### config.mk
export PLATFORM = asap7
export DESIGN_NAME = i3c_reset_detector_sync_flat
export DESIGN_NICKNAME = d
export VERILOG_FILES = /design/src/rtl/i3c_srst_pkg.sv /design/src/rtl/i3c_reset_detector_sync_if.sv /design/src/rtl/i3c_reset_detector_sync_pin_filter.sv /design/src/rtl/i3c_reset_detector_sync.sv /design/src/flat_wrapper.sv
export SDC_FILE = /design/constraint.sdc
export NUM_CORES = 1
export LEC_CHECK = 0
export BUFFER_PORTS_ARGS = -buffer_cell BUFx2_ASAP7_75t_R
export CAP_MARGIN = 20
export CORE_UTILIZATION = 45
export CORNER = BC
export DETAILED_ROUTE_END_ITERATION = 8
export PLACE_DENSITY = 0.65
export SYNTH_ARGS = -nofsm -noshare
export SYNTH_HDL_FRONTEND = slang
export SYNTH_SLANG_ARGS = --single-unit
### constraint.sdc
# times in ps, capacitances in fF
create_clock -name clk -period 370 [get_ports clk]
set_input_delay 0 -clock clk [delete_from_list [all_inputs] [get_ports clk]]
set_output_delay 0 -clock clk [all_outputs]
set_load 1 [all_outputs]
### src/rtl/i3c_srst_pkg.sv
// Shared encodings for the oversampled I3C target-reset detector:
// RSTACT action codes and detector FSM states.
package i3c_srst_pkg;

   typedef logic [2:0] ract_t;
   typedef logic [2:0] srst_state_t;

   localparam ract_t RACT_DEF  = 3'd0;
   localparam ract_t RACT_FULL = 3'd1;
   localparam ract_t RACT_NONE = 3'd2;
   localparam ract_t RACT_CUST = 3'd3;

   localparam srst_state_t IDLE    = 3'd0;
   localparam srst_state_t COUNT   = 3'd1;
   localparam srst_state_t ARMED   = 3'd2;
   localparam srst_state_t WAIT_SR = 3'd3;
   localparam srst_state_t WAIT_P  = 3'd4;
   localparam srst_state_t ACTIVE  = 3'd5;

endpackage

### src/rtl/i3c_reset_detector_sync_if.sv
// Bus-side bundle of the reset detector: raw pins, RSTACT controls and reset outputs.
// master drives pins/controls, slave is the detector.
interface i3c_reset_detector_sync_if #(
   parameter int unsigned ESC_W = 3
);

   logic             pin_SCL_in;
   logic             pin_SDA_in;
   logic             iDeepestSleep;
   logic [3:0]       iRstAction;
   logic             oWake;
   logic             oRstBlock;
   logic             oRstAll;
   logic             oRstCustom;
   logic             oRstRstAction;
   logic [ESC_W-1:0] oEscCnt;

   modport master (
      output pin_SCL_in, pin_SDA_in, iDeepestSleep, iRstAction,
      input  oWake, oRstBlock, oRstAll, oRstCustom, oRstRstAction, oEscCnt
   );

   modport slave (
      input  pin_SCL_in, pin_SDA_in, iDeepestSleep, iRstAction,
      output oWake, oRstBlock, oRstAll, oRstCustom, oRstRstAction, oEscCnt
   );

endinterface

### src/rtl/i3c_reset_detector_sync_pin_filter.sv
// Two-flop synchroniser, FILT_CYC-sample agreement filter and edge strobes for one pin.
// Lines reset to the idle-high bus level.
module i3c_pin_filter #(
   parameter int unsigned FILT_CYC = 2
) (
   input  logic clk_i,
   input  logic rst_i,
   input  logic pin_i,
   output logic filt_o,
   output logic rise_o,
   output logic fall_o
);

   // [0],[1] are the synchroniser; [FILT_CYC:1] is the agreement window.
   logic [FILT_CYC:0] smp_q, smp_d;
   logic              filt_q, filt_d;
   logic              prev_q, prev_d;

   always_comb begin
      smp_d  = {smp_q[FILT_CYC-1:0], pin_i};
      filt_d = filt_q;
      if (&smp_q[FILT_CYC:1]) begin
         filt_d = 1'b1;
      end else if (~|smp_q[FILT_CYC:1]) begin
         filt_d = 1'b0;
      end
      prev_d = filt_q;
   end

   always_ff @(posedge clk_i) begin
      if (rst_i) begin
         smp_q  <= '1;
         filt_q <= 1'b1;
         prev_q <= 1'b1;
      end else begin
         smp_q  <= smp_d;
         filt_q <= filt_d;
         prev_q <= prev_d;
      end
   end

   assign filt_o = filt_q;
   assign rise_o = filt_q & ~prev_q;
   assign fall_o = ~filt_q & prev_q;

endmodule

### src/rtl/i3c_reset_detector_sync.sv
// Oversampled I3C target-reset (SRST) detector: N SDA falls with SCL low, then Sr, then P.
// Drives peripheral/system/custom reset, wake and RSTACT-restore outputs.
module i3c_reset_detector_sync
   import i3c_srst_pkg::*;
#(
   parameter int unsigned SRST_EDGES = 7,
   parameter int unsigned FILT_CYC   = 2,
   parameter int unsigned ESC_LIMIT  = 1,
   parameter int unsigned ESC_W      = 3
) (
   input logic                          clk,
   input logic                          RST,
   input logic                          i3c_slave_active,
   i3c_reset_detector_sync_if.slave     bus
);

   localparam logic [3:0]       EdgeMax = 4'(SRST_EDGES);
   localparam logic [ESC_W-1:0] EscLim  = ESC_W'(ESC_LIMIT);
   localparam logic [ESC_W-1:0] EscMax  = '1;

   logic srst;
   logic scl_f, scl_rise, scl_fall;
   logic sda_f, sda_rise, sda_fall;
   logic sda_rise_v, sda_fall_v;
   ract_t act;
   logic clr;
   logic match;
   logic [3:0] cnt_inc;

   srst_state_t      state_q, state_d;
   logic [3:0]       cnt_q, cnt_d;
   logic [ESC_W-1:0] esc_q, esc_d;
   logic             all_q, all_d;
   logic             wake_q, wake_d;
   logic             blk_q, blk_d;
   logic             cust_q, cust_d;
   logic             ract_q, ract_d;
   logic             active_d;

   assign srst = RST | ~i3c_slave_active;

   i3c_pin_filter #(.FILT_CYC(FILT_CYC)) u_scl (
      .clk_i  (clk),
      .rst_i  (srst),
      .pin_i  (bus.pin_SCL_in),
      .filt_o (scl_f),
      .rise_o (scl_rise),
      .fall_o (scl_fall)
   );

   i3c_pin_filter #(.FILT_CYC(FILT_CYC)) u_sda (
      .clk_i  (clk),
      .rst_i  (srst),
      .pin_i  (bus.pin_SDA_in),
      .filt_o (sda_f),
      .rise_o (sda_rise),
      .fall_o (sda_fall)
   );

   // An SCL edge in the same cycle masks any SDA edge.
   assign sda_fall_v = sda_fall & ~scl_rise & ~scl_fall;
   assign sda_rise_v = sda_rise & ~scl_rise & ~scl_fall;

   assign act     = bus.iDeepestSleep ? RACT_NONE : bus.iRstAction[2:0];
   assign clr     = ~bus.iDeepestSleep & bus.iRstAction[3];
   assign cnt_inc = (cnt_q < EdgeMax) ? cnt_q + 4'd1 : cnt_q;

   always_comb begin
      state_d = state_q;
      cnt_d   = cnt_q;
      match   = 1'b0;
      unique case (state_q)
         IDLE: begin
            if (sda_fall_v && !scl_f) begin
               cnt_d   = 4'd1;
               state_d = COUNT;
            end
         end
         COUNT: begin
            if (scl_rise) begin
               state_d = IDLE;
            end else if (sda_fall_v && !scl_f) begin
               cnt_d = cnt_inc;
               if (cnt_inc == EdgeMax) state_d = ARMED;
            end
         end
         ARMED: begin
            if (scl_rise) state_d = sda_f ? WAIT_SR : IDLE;
         end
         WAIT_SR: begin
            if (scl_fall) begin
               state_d = IDLE;
            end else if (sda_fall_v && scl_f) begin
               state_d = WAIT_P;
            end
         end
         WAIT_P: begin
            if (scl_fall) begin
               state_d = IDLE;
            end else if (sda_rise_v && scl_f) begin
               state_d = ACTIVE;
               match   = 1'b1;
            end
         end
         ACTIVE: begin
            if (scl_fall || clr) state_d = IDLE;
         end
         default: state_d = IDLE;
      endcase
      if (state_d == IDLE) cnt_d = '0;
   end

   // Outputs are registered from the next state so they land with the FSM transition.
   always_comb begin
      all_d = all_q | (match & ((act == RACT_FULL) | (esc_q >= EscLim)));
      esc_d = esc_q;
      if (clr) begin
         esc_d = '0;
      end else if (match && (act == RACT_DEF) && (esc_q != EscMax)) begin
         esc_d = esc_q + 1'b1;
      end
      active_d = (state_d == ACTIVE);
      ract_d   = active_d;
      blk_d    = active_d & (act == RACT_DEF) & ~all_d;
      cust_d   = active_d & (act == RACT_CUST);
      wake_d   = active_d & bus.iDeepestSleep;
   end

   always_ff @(posedge clk) begin
      if (srst) begin
         state_q <= IDLE;
         cnt_q   <= '0;
         esc_q   <= '0;
         all_q   <= 1'b0;
         wake_q  <= 1'b0;
         blk_q   <= 1'b0;
         cust_q  <= 1'b0;
         ract_q  <= 1'b0;
      end else begin
         state_q <= state_d;
         cnt_q   <= cnt_d;
         esc_q   <= esc_d;
         all_q   <= all_d;
         wake_q  <= wake_d;
         blk_q   <= blk_d;
         cust_q  <= cust_d;
         ract_q  <= ract_d;
      end
   end

   assign bus.oWake         = wake_q;
   assign bus.oRstBlock     = blk_q;
   assign bus.oRstAll       = all_q;
   assign bus.oRstCustom    = cust_q;
   assign bus.oRstRstAction = ract_q;
   assign bus.oEscCnt       = esc_q;

endmodule

### src/flat_wrapper.sv
// flat-port wrapper written by rule: the top's interface ports become plain ports
module i3c_reset_detector_sync_flat import i3c_srst_pkg::*;
#(
   parameter int unsigned SRST_EDGES = 7,
   parameter int unsigned FILT_CYC   = 2,
   parameter int unsigned ESC_LIMIT  = 1,
   parameter int unsigned ESC_W      = 3
)
  (clk, RST, i3c_slave_active, bus_pin_SCL_in, bus_pin_SDA_in, bus_iDeepestSleep, bus_iRstAction, bus_oWake, bus_oRstBlock, bus_oRstAll, bus_oRstCustom, bus_oRstRstAction, bus_oEscCnt);
  i3c_reset_detector_sync_if #(.ESC_W(ESC_W)) bus_i ();
  input logic clk;
  input logic RST;
  input logic i3c_slave_active;
  input wire logic [$bits(bus_i.pin_SCL_in)-1:0] bus_pin_SCL_in;
  input wire logic [$bits(bus_i.pin_SDA_in)-1:0] bus_pin_SDA_in;
  input wire logic [$bits(bus_i.iDeepestSleep)-1:0] bus_iDeepestSleep;
  input wire logic [$bits(bus_i.iRstAction)-1:0] bus_iRstAction;
  output wire logic [$bits(bus_i.oWake)-1:0] bus_oWake;
  output wire logic [$bits(bus_i.oRstBlock)-1:0] bus_oRstBlock;
  output wire logic [$bits(bus_i.oRstAll)-1:0] bus_oRstAll;
  output wire logic [$bits(bus_i.oRstCustom)-1:0] bus_oRstCustom;
  output wire logic [$bits(bus_i.oRstRstAction)-1:0] bus_oRstRstAction;
  output wire logic [$bits(bus_i.oEscCnt)-1:0] bus_oEscCnt;
  assign bus_i.pin_SCL_in = bus_pin_SCL_in;
  assign bus_i.pin_SDA_in = bus_pin_SDA_in;
  assign bus_i.iDeepestSleep = bus_iDeepestSleep;
  assign bus_i.iRstAction = bus_iRstAction;
  assign bus_oWake = bus_i.oWake;
  assign bus_oRstBlock = bus_i.oRstBlock;
  assign bus_oRstAll = bus_i.oRstAll;
  assign bus_oRstCustom = bus_i.oRstCustom;
  assign bus_oRstRstAction = bus_i.oRstRstAction;
  assign bus_oEscCnt = bus_i.oEscCnt;
  i3c_reset_detector_sync #(.SRST_EDGES(SRST_EDGES), .FILT_CYC(FILT_CYC), .ESC_LIMIT(ESC_LIMIT), .ESC_W(ESC_W)) u_core (.clk(clk), .RST(RST), .i3c_slave_active(i3c_slave_active), .bus(bus_i));
endmodule
==> metrics, run 1 <==
share of layout cells above drive strength 1 0.409; unrepaired setup endpoints after global routing no; IR Drop Worst-Case VDD 2.12 mV; Detail Placement HPWL 218 um; post-synthesis area per instance 0.126 sq um; drt initial violations 16; uppermost routed layer M5; number of buffers and inverters on the critical path 2; area share of the largest cell type after synthesis 0.435; path type of the worst setup path flip-flop to flip-flop; via count of the first global-routing pass 1225; clock-pin slew on the worst setup and hold paths 30 ps; net count of the mapped netlist 143; maximum level of the CTS H-tree 1; Longest Clk Path Bufs 2; critical path data arrival time 239 ps; clock period minus worst slack 209 ps; largest net degree at the start of global routing 17; Pins Over Slew Limit 0; max_cap viols 0; quantity of I/O buffers inserted on ports 17; mean number of vias per cell 5.78; Std-Cell Core Area 35.9 sq um; RD Place Congestion 0.499; row count 22; Startpoint Class flip-flop; share of synthesized area occupied by flip-flops and latches 0.435; clock root cell BUFx2; Hold/Removal Path Class input pin to flip-flop; top fanout value on the critical path 8; Antenna diodes 0; maximum clock frequency 4770 MHz; CP max stage cell DFFHQNx1; router iterations before antenna repair 4; result of the run finished, final reports clean; area enclosed by the die boundary 65.7 sq um; GRT Residual Overflow 0; Resized Gates After CTS 0; first-pass GRT wire length 491 um; cell area after technology mapping 16.8 sq um; M3 wire length 138 um; remaining antenna violation count after routing 0; vias 1243; Worst path max stage delay 60 ps; Initial Utilization 0.467; CTS tree done; layout-stage area growth over the synthesis result 23.7%; slew at the pin with the worst max-slew slack 55.3 ps; post-detailed-routing wire length 287 um; largest clock skew in the final design 2.81 ps; cts bufs inserted 3; Layout Nets 182; gate count of the mapped netlist 133; Leakage 0.0128 uW; share of the clock period used by the worst path after layout 0.566; worst setup timing slack at the placement stage 172 ps; number of hold violations in the final report 0; type of element capturing the critical path flip-flop; Worst Setup Slack, final 161 ps; clock net sink count 25; critical-path cell list OR2x2, OR5x1, INVx2, OA21x2, AND5x2, BUFx2; clock latency of the later-clocked register in the worst-skew pair 36 ps; I/O pin count 18; power density normalized to cell area 7600 nW/um^2; required time of the critical path 400 ps; Yosys cell types 24; Die Y 8.10 um; M4 WL post-DR 21 um; leading cell types in the layout, fill and taps excluded BUFx2 (40), INVx1 (25), DFFHQNx1 (25); Worst path top cell family by delay simple AND/OR/NAND/NOR gates; yosys warns 1; Wirelength per Cell 1.33 um; max_slew headroom 0.827; commonest non-fill, non-tap cell in the layout BUFx2; overall die width 8.10 um; final setup fails 0; cell type contributing the most total cell area after synthesis DFFHQNx1; DRC 0; total of flip-flops plus latches after synthesis 25; setup_tns 0 ps; leading post-synthesis cells by cell area DFFHQNx1 (43%), NAND2x1 (7.8%), INVx1 (6.5%), OA21x2 (6.1%), OA211x2 (3.5%); sum of routed wire segments on M2 116 um; GRT Util Overall 0.0566
routing by layer:
layer	vias up	GRT usage
M1	530	-
M4	17	0.0206
M2	639	0.119
M5	0	0.0210
M3	57	0.116
M6	0	0
M7	-	0
path summary, 6_finish.rpt:
check	slack, ps	cells past startpoint	to	from
min	0.9	4	u_core.bus.oWake$_SDFF_PP0_	bus_iDeepestSleep
max	161	6	u_core.bus.oRstCustom$_SDFF_PP0_	u_core.u_scl.filt_o$_SDFFE_PP1N_
min reg2reg	33	1	u_core.u_sda.smp_q[1]$_SDFF_PP1_	u_core.u_sda.smp_q[0]$_SDFF_PP1_
max reg2reg	161	6	u_core.bus.oRstCustom$_SDFF_PP0_	u_core.u_scl.filt_o$_SDFFE_PP1N_
power breakdown:
part,internal (uW),total (uW),switching [uW]
logic,5.84,11.0,5.17
clock network,14.6,44.7,30.2
registers,102,102,0.299
total,122,158,35.6
layout make-up:
cell class | instances | area [sq um]
multi-input cells | 80 | 8.11
clock buffers | 4 | 0.292
well taps | 44 | 1.28
fillers | 200 | 15.2
inverters | 26 | 1.15
repair buffers | 36 | 2.62
flip-flops and latches | 25 | 7.29
timing repair:
action	in CTS	in global routing
hold endpoints to repair	12	0
hold buffers	19	0
setup buffers	0	0
worst register-to-register path: stages (launching register included):
cell	delay [ps]
DFFHQNx1	60
OR2x2	27
OR5x1	44
INVx2	10
OA21x2	20
AND5x2	29
BUFx2	13
cells by family after synthesis:
| group | count (synthesis) | synth area share |
|---|---|---|
| and+or+nand+nor | 56 | 0.325 |
| buffers and inverters | 28 | 0.0817 |
| DFF | 25 | 0.435 |
| AOI/OAI and AO/OA | 22 | 0.143 |
| adders and majority gates | 2 | 0.0157 |
per-stage QoR:
step	instance area (sq um)	power, uW	hold slack, ps	cells	utilization
after global placement	19.1	113	17.2	192	0.531
after global routing	20.7	161	1.07	215	0.578
after detailed placement	19.1	113	17.1	192	0.531
after CTS	20.7	158	0.378	215	0.578
after floorplan	16.8	110	2.95	133	-
final	20.7	158	0.940	215	0.578
synth_stat cells (all sizes together):
cell	n
INV	26
DFFHQN	25
NAND2	15
OA21	10
AND2	6
AND3	5
AND5	5
OA211	5
OR2	5
AND4	4
NOR2	4
OR3	4
OR4	4
OR5	4
AO21	3
BUF	2
MAJ	2
AO32	1
AOI211	1
AOI21	1
OAI21	1
sequential cells by signal, summed over array words and instances (netlist names):
register,count
u_core.bus.oRstBlock,1
u_core.u_scl.smp_q,3
u_core.u_sda.filt_o,1
u_core.state_q,3
u_core.u_sda.prev_q,1
u_core.u_scl.filt_o,1
u_core.bus.oRstRstAction,1
u_core.bus.oEscCnt,3
u_core.bus.oWake,1
u_core.cnt_q,4
u_core.u_sda.smp_q,3
u_core.bus.oRstCustom,1
u_core.bus.oRstAll,1
u_core.u_scl.prev_q,1
Note: power is estimated with default switching activity, not from simulation.
==> run 2, diff against run 1 <==
- ABC_AREA: unset -> 1
- PLACE_DENSITY: 0.65 -> 0.64
- clock period: 370 -> 200 ps (I/O delays scaled with it)
==> run 2 against run 1 <==
Net effect:
- register-to-register slack lost 150 ps
- wire length rose by 0.70%
- sequential power up 85%
- via count increased by 4.3%
- power is 87% higher
- non-clock buffer count stayed put
- global-route usage fell by 0.56 points
==> metrics, run 2 <==
RD Place Congestion 0.501 (was 0.499); M4 WL post-DR 12 um (was 21 um); total of flip-flops plus latches after synthesis 25 (unchanged); path type of the worst setup path flip-flop to flip-flop (unchanged); gate count of the mapped netlist 162 (was 133); Pins Over Slew Limit 0 (unchanged); reg2reg setup slack 9 ps (was 161 ps); Largest Register u_core.cnt_q (unchanged); XOR/XNOR Fraction of Synth Area 0 (unchanged); share of the clock period used by the worst path after layout 0.954 (was 0.566); vias 1297 (was 1243); layout-stage area growth over the synthesis result 20.3% (was 23.7%); I/O pin count 18 (unchanged); number of hold violations in the final report 0 (unchanged); Clk pwr share 0.287 (was 0.284); Std-Cell Core Area 43.0 sq um (was 35.9 sq um); area enclosed by the die boundary 75.7 sq um (was 65.7 sq um); largest clock skew in the final design 3.45 ps (was 2.81 ps); router iterations before antenna repair 2 (was 4); mean number of vias per cell 5.23 (was 5.78); Hold/Removal Path Class input pin to flip-flop (unchanged); Layout Nets 211 (was 182); remaining antenna violation count after routing 0 (unchanged); setup_tns 0 ps (unchanged); Longest Clk Path Bufs 2 (unchanged); Wirelength per Cell 1.17 um (was 1.33 um); CTS tree done (unchanged); fill cell instance count of the final layout 233 (was 200); post-synthesis compound-gate area fraction 0.126 (was 0.143); origin of the worst min-delay path bus_iRstAction[3] (was bus_iDeepestSleep); drt initial violations 15 (was 16); result of the run finished, final reports clean (unchanged); clock root cell BUFx2 (unchanged); Startpoint Class flip-flop (unchanged); number of cells on the worst hold path 6 (was 4); required time of the critical path 230 ps (was 400 ps); net count of the mapped netlist 172 (was 143); maximum clock frequency 5240 MHz (was 4770 MHz); max_slew headroom 0.822 (was 0.827); cts bufs inserted 3 (unchanged); maximum level of the CTS H-tree 1 (unchanged); power density normalized to cell area 12100 nW/um^2 (was 7600 nW/um^2); internal power consumption 226 uW (was 122 uW); clock period minus worst slack 191 ps (was 209 ps); slew at the pin with the worst max-slew slack 56.9 ps (was 55.3 ps); number of flip-flops in the largest register 4 (unchanged); row count 24 (was 22); combinational cell fraction of total power 0.073 (was 0.070); sequential fraction of design power 0.640 (was 0.646); Resized Gates After CTS 0 (unchanged); clock net sink count 25 (unchanged); sum of routed wire segments on M2 113 um (was 116 um); most repeated cell in the gate-level netlist after synthesis NAND2x1; GRT Residual Overflow 0 (unchanged); leading post-synthesis cells by cell area DFFHQNx1 (36%), NAND2x1 (13%), NOR2x1 (7.8%), NAND3x1 (6.3%), INVx1 (5.4%) (was DFFHQNx1 (43%), NAND2x1 (7.8%), INVx1 (6.5%), OA21x2 (6.1%), OA211x2 (3.5%)); top fanout value on the critical path 5 (was 8); GRT Util Overall 0.0510 (was 0.0566); flip-flop cell with the highest count after synthesis DFFHQNx1 (unchanged); Worst Setup Slack, final 9.29 ps (was 161 ps); clock-pin slew on the worst setup and hold paths 32 ps (was 30 ps); depth of the most critical reg-to-reg path 9 (was 6); share of layout cells above drive strength 1 0.330 (was 0.409); endpoint of the most critical register-to-register path u_core.bus.oRstCustom$_SDFF_PP0_ (unchanged); unrepaired setup endpoints after global routing no (unchanged); adder and majority gate portion of the synthesized area 0 (was 0.0157); overall die width 8.70 um (was 8.10 um); Antenna diodes 0 (unchanged); cell type contributing the most total cell area after synthesis DFFHQNx1 (unchanged); Leakage 0.0148 uW (was 0.0128 uW); total net switching power 68.5 uW (was 35.6 uW); first-pass GRT wire length 500 um (was 491 um); DRC 0 (unchanged); largest net degree at the start of global routing 14 (was 17); post-synthesis share of cell area spent on and, or, nand and nor gates 0.426 (was 0.325); Die Y 8.70 um (was 8.10 um); type of element capturing the critical path flip-flop (unchanged); worst setup timing slack at the placement stage 15.8 ps (was 172 ps); end point of the worst hold path u_core.bus.oEscCnt[0]$_SDFFE_PP0P_ (was u_core.bus.oWake$_SDFF_PP0_); clock latency of the later-clocked register in the worst-skew pair 37 ps (was 36 ps); post-synthesis area per instance 0.125 sq um (was 0.126 sq um); most instantiated cells after synthesis NAND2x1 (31), DFFHQNx1 (25), INVx1 (25), NOR2x1 (18) (was DFFHQNx1 (25), INVx1 (25), NAND2x1 (15), OA21x2 (10), AND2x2 (6)); commonest non-fill, non-tap cell in the layout BUFx2 (unchanged); net switching fraction of the power 0.233 (was 0.226); total setup buffers inserted after CTS 0 (unchanged); post-detailed-routing wire length 289 um (was 287 um); area share of the largest cell type after synthesis 0.361 (was 0.435); quantity of I/O buffers inserted on ports 17 (unchanged); cell area after technology mapping 20.2 sq um (was 16.8 sq um); Detail Placement HPWL 234 um (was 218 um); max_cap viols 0 (unchanged); M3 wire length 153 um (was 138 um); yosys warns 1 (unchanged); async set or reset register ratio after synthesis 0 (unchanged); via count of the first global-routing pass 1268 (was 1225); leading cell types in the layout, fill and taps excluded BUFx2 (40), NAND2x1 (31), INVx1 (25), DFFHQNx1 (25), NOR2x1 (18) (was BUFx2 (40), INVx1 (25), DFFHQNx1 (25)); critical path data arrival time 220 ps (was 239 ps); largest family of logic cells by synthesized area simple AND/OR/NAND/NOR gates (unchanged); share of synthesized area occupied by flip-flops and latches 0.361 (was 0.435); final setup fails 0 (unchanged); IR Drop Worst-Case VDD 2.70 mV (was 2.12 mV); origin of the critical flop-to-flop path u_core.state_q[0]$_SDFF_PP0_ (was u_core.u_scl.filt_o$_SDFFE_PP1N_); Initial Utilization 0.470 (was 0.467); Yosys cell types 25 (was 24)
-- run 2: power groups by stage --
stage	clock network, uW	logic [uW]	registers [uW]
6_report	84.5	21.5	189
5_1_grt	89.6	22.4	189
4_1_cts	86.3	21.5	189
3_5_place_dp	0	14.7	196
3_3_place_gp	0	14.5	196
2_1_floorplan	0	9.19	196
-- run 2: layer usage --
layer  global-route usage  part of all wire  vias to the layer above
M1                      -                 -                      569
M7                      0                 0                        -
M3                  0.108              0.53                       31
M6                      0                 0                        0
M4                 0.0135             0.042                       14
M2                  0.104              0.39                      683
M5                 0.0209             0.035                        0
-- run 2: layout make-up --
cell class	instances	area [sq um]	area share
Sequential cell	25	7.29	0.300
Multi-Input combinational cell	103	11.2	0.460
Clock buffer	4	0.292	0.0120
Timing Repair Buffer	36	2.62	0.108
Tap cell	48	1.40	0.0576
Inverter	32	1.53	0.0630
-- run 2: cell families after synthesis --
group | after synthesis
buf+inv | 34
simple gates | 80
flops | 25
compound gates | 23
-- run 2: repair_timing --
action	CTS	global route
hold buffers	19	0
hold endpoints to repair	15	0
endpoints found under the setup margin	0	0
-- run 2: worst max path at each step --
stage,cells after the start,to,startpoint,slack (ps)
2_1_floorplan,7,u_core.cnt_q[1]$_SDFFE_PP0P_,u_core.u_scl.prev_q$_SDFF_PP1_,28
3_3_place_gp,7,u_core.cnt_q[1]$_SDFFE_PP0P_,u_core.u_scl.filt_o$_SDFFE_PP1N_,19
3_5_place_dp,7,u_core.cnt_q[1]$_SDFFE_PP0P_,u_core.u_scl.prev_q$_SDFF_PP1_,16
4_1_cts,9,u_core.bus.oRstCustom$_SDFF_PP0_,u_core.state_q[0]$_SDFF_PP0_,11
5_1_grt,9,u_core.bus.oRstCustom$_SDFF_PP0_,u_core.state_q[0]$_SDFF_PP0_,3
6_report,9,u_core.bus.oRstCustom$_SDFF_PP0_,u_core.state_q[0]$_SDFF_PP0_,9
-- run 2: critical path: stages (launching register included) --
cell and delay, ps:
DFFHQNx1 61, INVx1 17, OAI21x1 15, NOR3x1 19
NOR2x2 12, INVx2 10, NAND2x2 9, INVx3 7
AND3x4 17, BUFx2 12
-- run 2: per-stage QoR --
| step | power (uW) | instances | cell area [sq um] | utilization | hold slack, ps |
|---|---|---|---|---|---|
| after global routing | 301 | 248 | 24.3 | 0.565 | 4.20 |
| after detailed placement | 211 | 225 | 22.6 | 0.526 | 16.8 |
| after global placement | 211 | 225 | 22.6 | 0.526 | 16.8 |
| after CTS | 296 | 248 | 24.3 | 0.565 | 2.50 |
| final | 295 | 248 | 24.3 | 0.565 | 2.94 |
| after floorplan | 205 | 162 | 20.2 | - | 0.00610 |
==> run 3, diff against run 2 <==
- ABC_AREA: 1 -> unset
- PLACE_DENSITY: 0.64 -> 0.65
==> run 3 against run 2 <==
Net effect:
- maximum frequency increased by 1.5%
- cell area decreased by 12%
- clock power increased by 31%
- critical endpoint unchanged
==> metrics, run 3 (synthesis results as in run 1) <==
result of the run finished, final reports clean (unchanged); final setup fails 0 (unchanged); maximum level of the CTS H-tree 1 (unchanged); cts bufs inserted 3 (unchanged); post-detailed-routing wire length 287 um (was 289 um); Hold/Removal Path Class input pin to flip-flop (unchanged); share of the clock period used by the worst path after layout 0.940 (was 0.954); critical-path cell list OR2x2, OR5x1, INVx2, OA21x2, AND5x2 (was INVx1, OAI21x1, NOR3x1, NOR2x2, INVx2, NAND2x2, INVx3, AND3x4, BUFx2); top fanout value on the critical path 4 (was 5); remaining antenna violation count after routing 0 (unchanged); Startpoint Class flip-flop (unchanged); IR Drop Worst-Case VDD 4.75 mV (was 2.70 mV); hold slack 1.63 ps (was 2.94 ps); unrepaired setup endpoints after global routing no (unchanged); type of element capturing the critical path flip-flop (unchanged); vias 1260 (was 1297); required time of the critical path 229 ps (was 230 ps); final std cell area, no fill 21.3 sq um (was 24.3 sq um); Die Y 8.10 um (was 8.70 um); Leakage 0.0134 uW (was 0.0148 uW); clock net sink count 25 (unchanged); DRC 0 (unchanged); Wirelength per Cell 1.31 um (was 1.17 um); path type of the worst setup path flip-flop to flip-flop (unchanged); clock-pin slew on the worst setup and hold paths 31 ps (was 32 ps); Pins Over Slew Limit 0 (unchanged); mean number of vias per cell 5.75 (was 5.23); via count of the first global-routing pass 1246 (was 1268); M3 wire length 142 um (was 153 um); net switching fraction of the power 0.208 (was 0.233); number of buffers and inverters on the critical path 1 (was 4); layout-stage area growth over the synthesis result 27.0% (was 20.3%); sum of routed wire segments on M2 112 um (was 113 um); number of flip-flops in the largest register 4 (unchanged); Longest Clk Path Bufs 2 (unchanged); share of layout cells above drive strength 1 0.423 (was 0.330); RD Place Congestion 0.489 (was 0.501); slew at the pin with the worst max-slew slack 54.3 ps (was 56.9 ps); total power after layout 320 uW (was 295 uW); Resized Gates After CTS 0 (unchanged); leading cell types in the layout, fill and taps excluded BUFx2 (41), INVx1 (25), DFFHQNx1 (25) (was BUFx2 (40), NAND2x1 (31), INVx1 (25), DFFHQNx1 (25), NOR2x1 (18)); number of hold violations in the final report 0 (unchanged); Worst path top cell family by delay simple AND/OR/NAND/NOR gates (was flip-flops); Initial Utilization 0.467 (was 0.470); Layout Nets 186 (was 211); largest clock skew in the final design 3.06 ps (was 3.45 ps); GRT Util Overall 0.0570 (was 0.0510); M4 WL post-DR 16 um (was 12 um); total net switching power 66.7 uW (was 68.5 uW); max_slew headroom 0.830 (was 0.822); clock root cell BUFx2 (unchanged); sequential fraction of design power 0.588 (was 0.640); max_cap viols 0 (unchanged); largest net degree at the start of global routing 17 (was 14); CTS tree done (unchanged); CP max stage cell DFFHQNx1 (unchanged); first-pass GRT wire length 491 um (was 500 um); Clk pwr share 0.347 (was 0.287); Std-Cell Core Area 35.9 sq um (was 43.0 sq um); Detail Placement HPWL 215 um (was 234 um); setup_tns 0 ps (unchanged); critical path data arrival time 217 ps (was 220 ps); internal power consumption 254 uW (was 226 uW); Largest Register u_core.cnt_q (unchanged); Antenna diodes 0 (unchanged); GRT Residual Overflow 0 (unchanged); maximum clock frequency 5320 MHz (was 5240 MHz); Worst path max stage delay 51 ps (was 61 ps); drt initial violations 40 (was 15); area enclosed by the die boundary 65.7 sq um (was 75.7 sq um); clock latency of the later-clocked register in the worst-skew pair 36 ps (was 37 ps); I/O pin count 18 (unchanged); combinational cell fraction of total power 0.065 (was 0.073); clock period minus worst slack 188 ps (was 191 ps); Placed Area 19.3 sq um (was 22.6 sq um); row count 22 (was 24); quantity of I/O buffers inserted on ports 17 (unchanged); commonest non-fill, non-tap cell in the layout BUFx2 (unchanged); power density normalized to cell area 15000 nW/um^2 (was 12100 nW/um^2); router iterations before antenna repair 2 (unchanged); overall die width 8.10 um (was 8.70 um)
run 3: cell types whose count changed in the layout (fill, tap and decap cells not counted), moves of 6 or more:
cell and delta:
OAI21x1 -6, NAND2x1 -16, OA21x2 +9, NAND3x1 -8
NOR2x1 -14, AOI21x1 -7
run 3: layout make-up:
type	instances	area, sq um
Sequential cell	25	7.29
Tap cell	44	1.28
Timing Repair Buffer	40	3.00
Inverter	26	1.15
Clock buffer	4	0.452
Multi-Input combinational cell	80	8.11
Fill cell	188	14.6
run 3: stage by stage:
step	util	instances	setup WS (ps)
4_1_cts	0.593	219	12.2
5_1_grt	0.593	219	7.72
6_report	0.593	219	12.0
2_1_floorplan	-	133	15.9
3_5_place_dp	0.537	194	12.2
3_3_place_gp	0.537	194	14.1
run 3: worst paths after layout:
| kind | start | endpoint | slack (ps) | cells after the start |
|---|---|---|---|---|
| setup / recovery | u_core.u_scl.filt_o$_SDFFE_PP1N_ | u_core.bus.oRstCustom$_SDFF_PP0_ | 12 | 5 |
| hold reg to reg | u_core.u_scl.smp_q[0]$_SDFF_PP1_ | u_core.u_scl.smp_q[1]$_SDFF_PP1_ | 32 | 1 |
| hold / removal | RST | u_core.u_sda.smp_q[0]$_SDFF_PP1_ | 2 | 5 |
| setup reg to reg | u_core.u_scl.filt_o$_SDFFE_PP1N_ | u_core.bus.oRstCustom$_SDFF_PP0_ | 12 | 5 |
run 3: layer usage:
layer / GRT usage / share of wire
M7: 0 / 0
M6: 0 / 0
M5: 0.0288 / 0.052
M4: 0.0175 / 0.056
M3: 0.120 / 0.49
M2: 0.112 / 0.39
run 3: worst reg2reg max path, stage delays in order, from the launching register on:
cell	delay [ps]
DFFHQNx1	51
OR2x2	24
OR5x1	45
INVx2	10
OA21x2	21
AND5x2	30
run 3: what timing repair did:
item / 4_1_cts / 5_1_grt
setup buffers: 0 / 0
hold endpoints to repair: 15 / 0
hold buffers: 21 / 0
run 3: power by group through the flow:
stage | combinational (uW) | sequential, uW | clock [uW]
6_report | 20.8 | 188 | 111
5_1_grt | 21.6 | 189 | 117
4_1_cts | 20.5 | 188 | 113
3_5_place_dp | 13.0 | 196 | 0
3_3_place_gp | 12.9 | 196 | 0
2_1_floorplan | 7.29 | 196 | 0
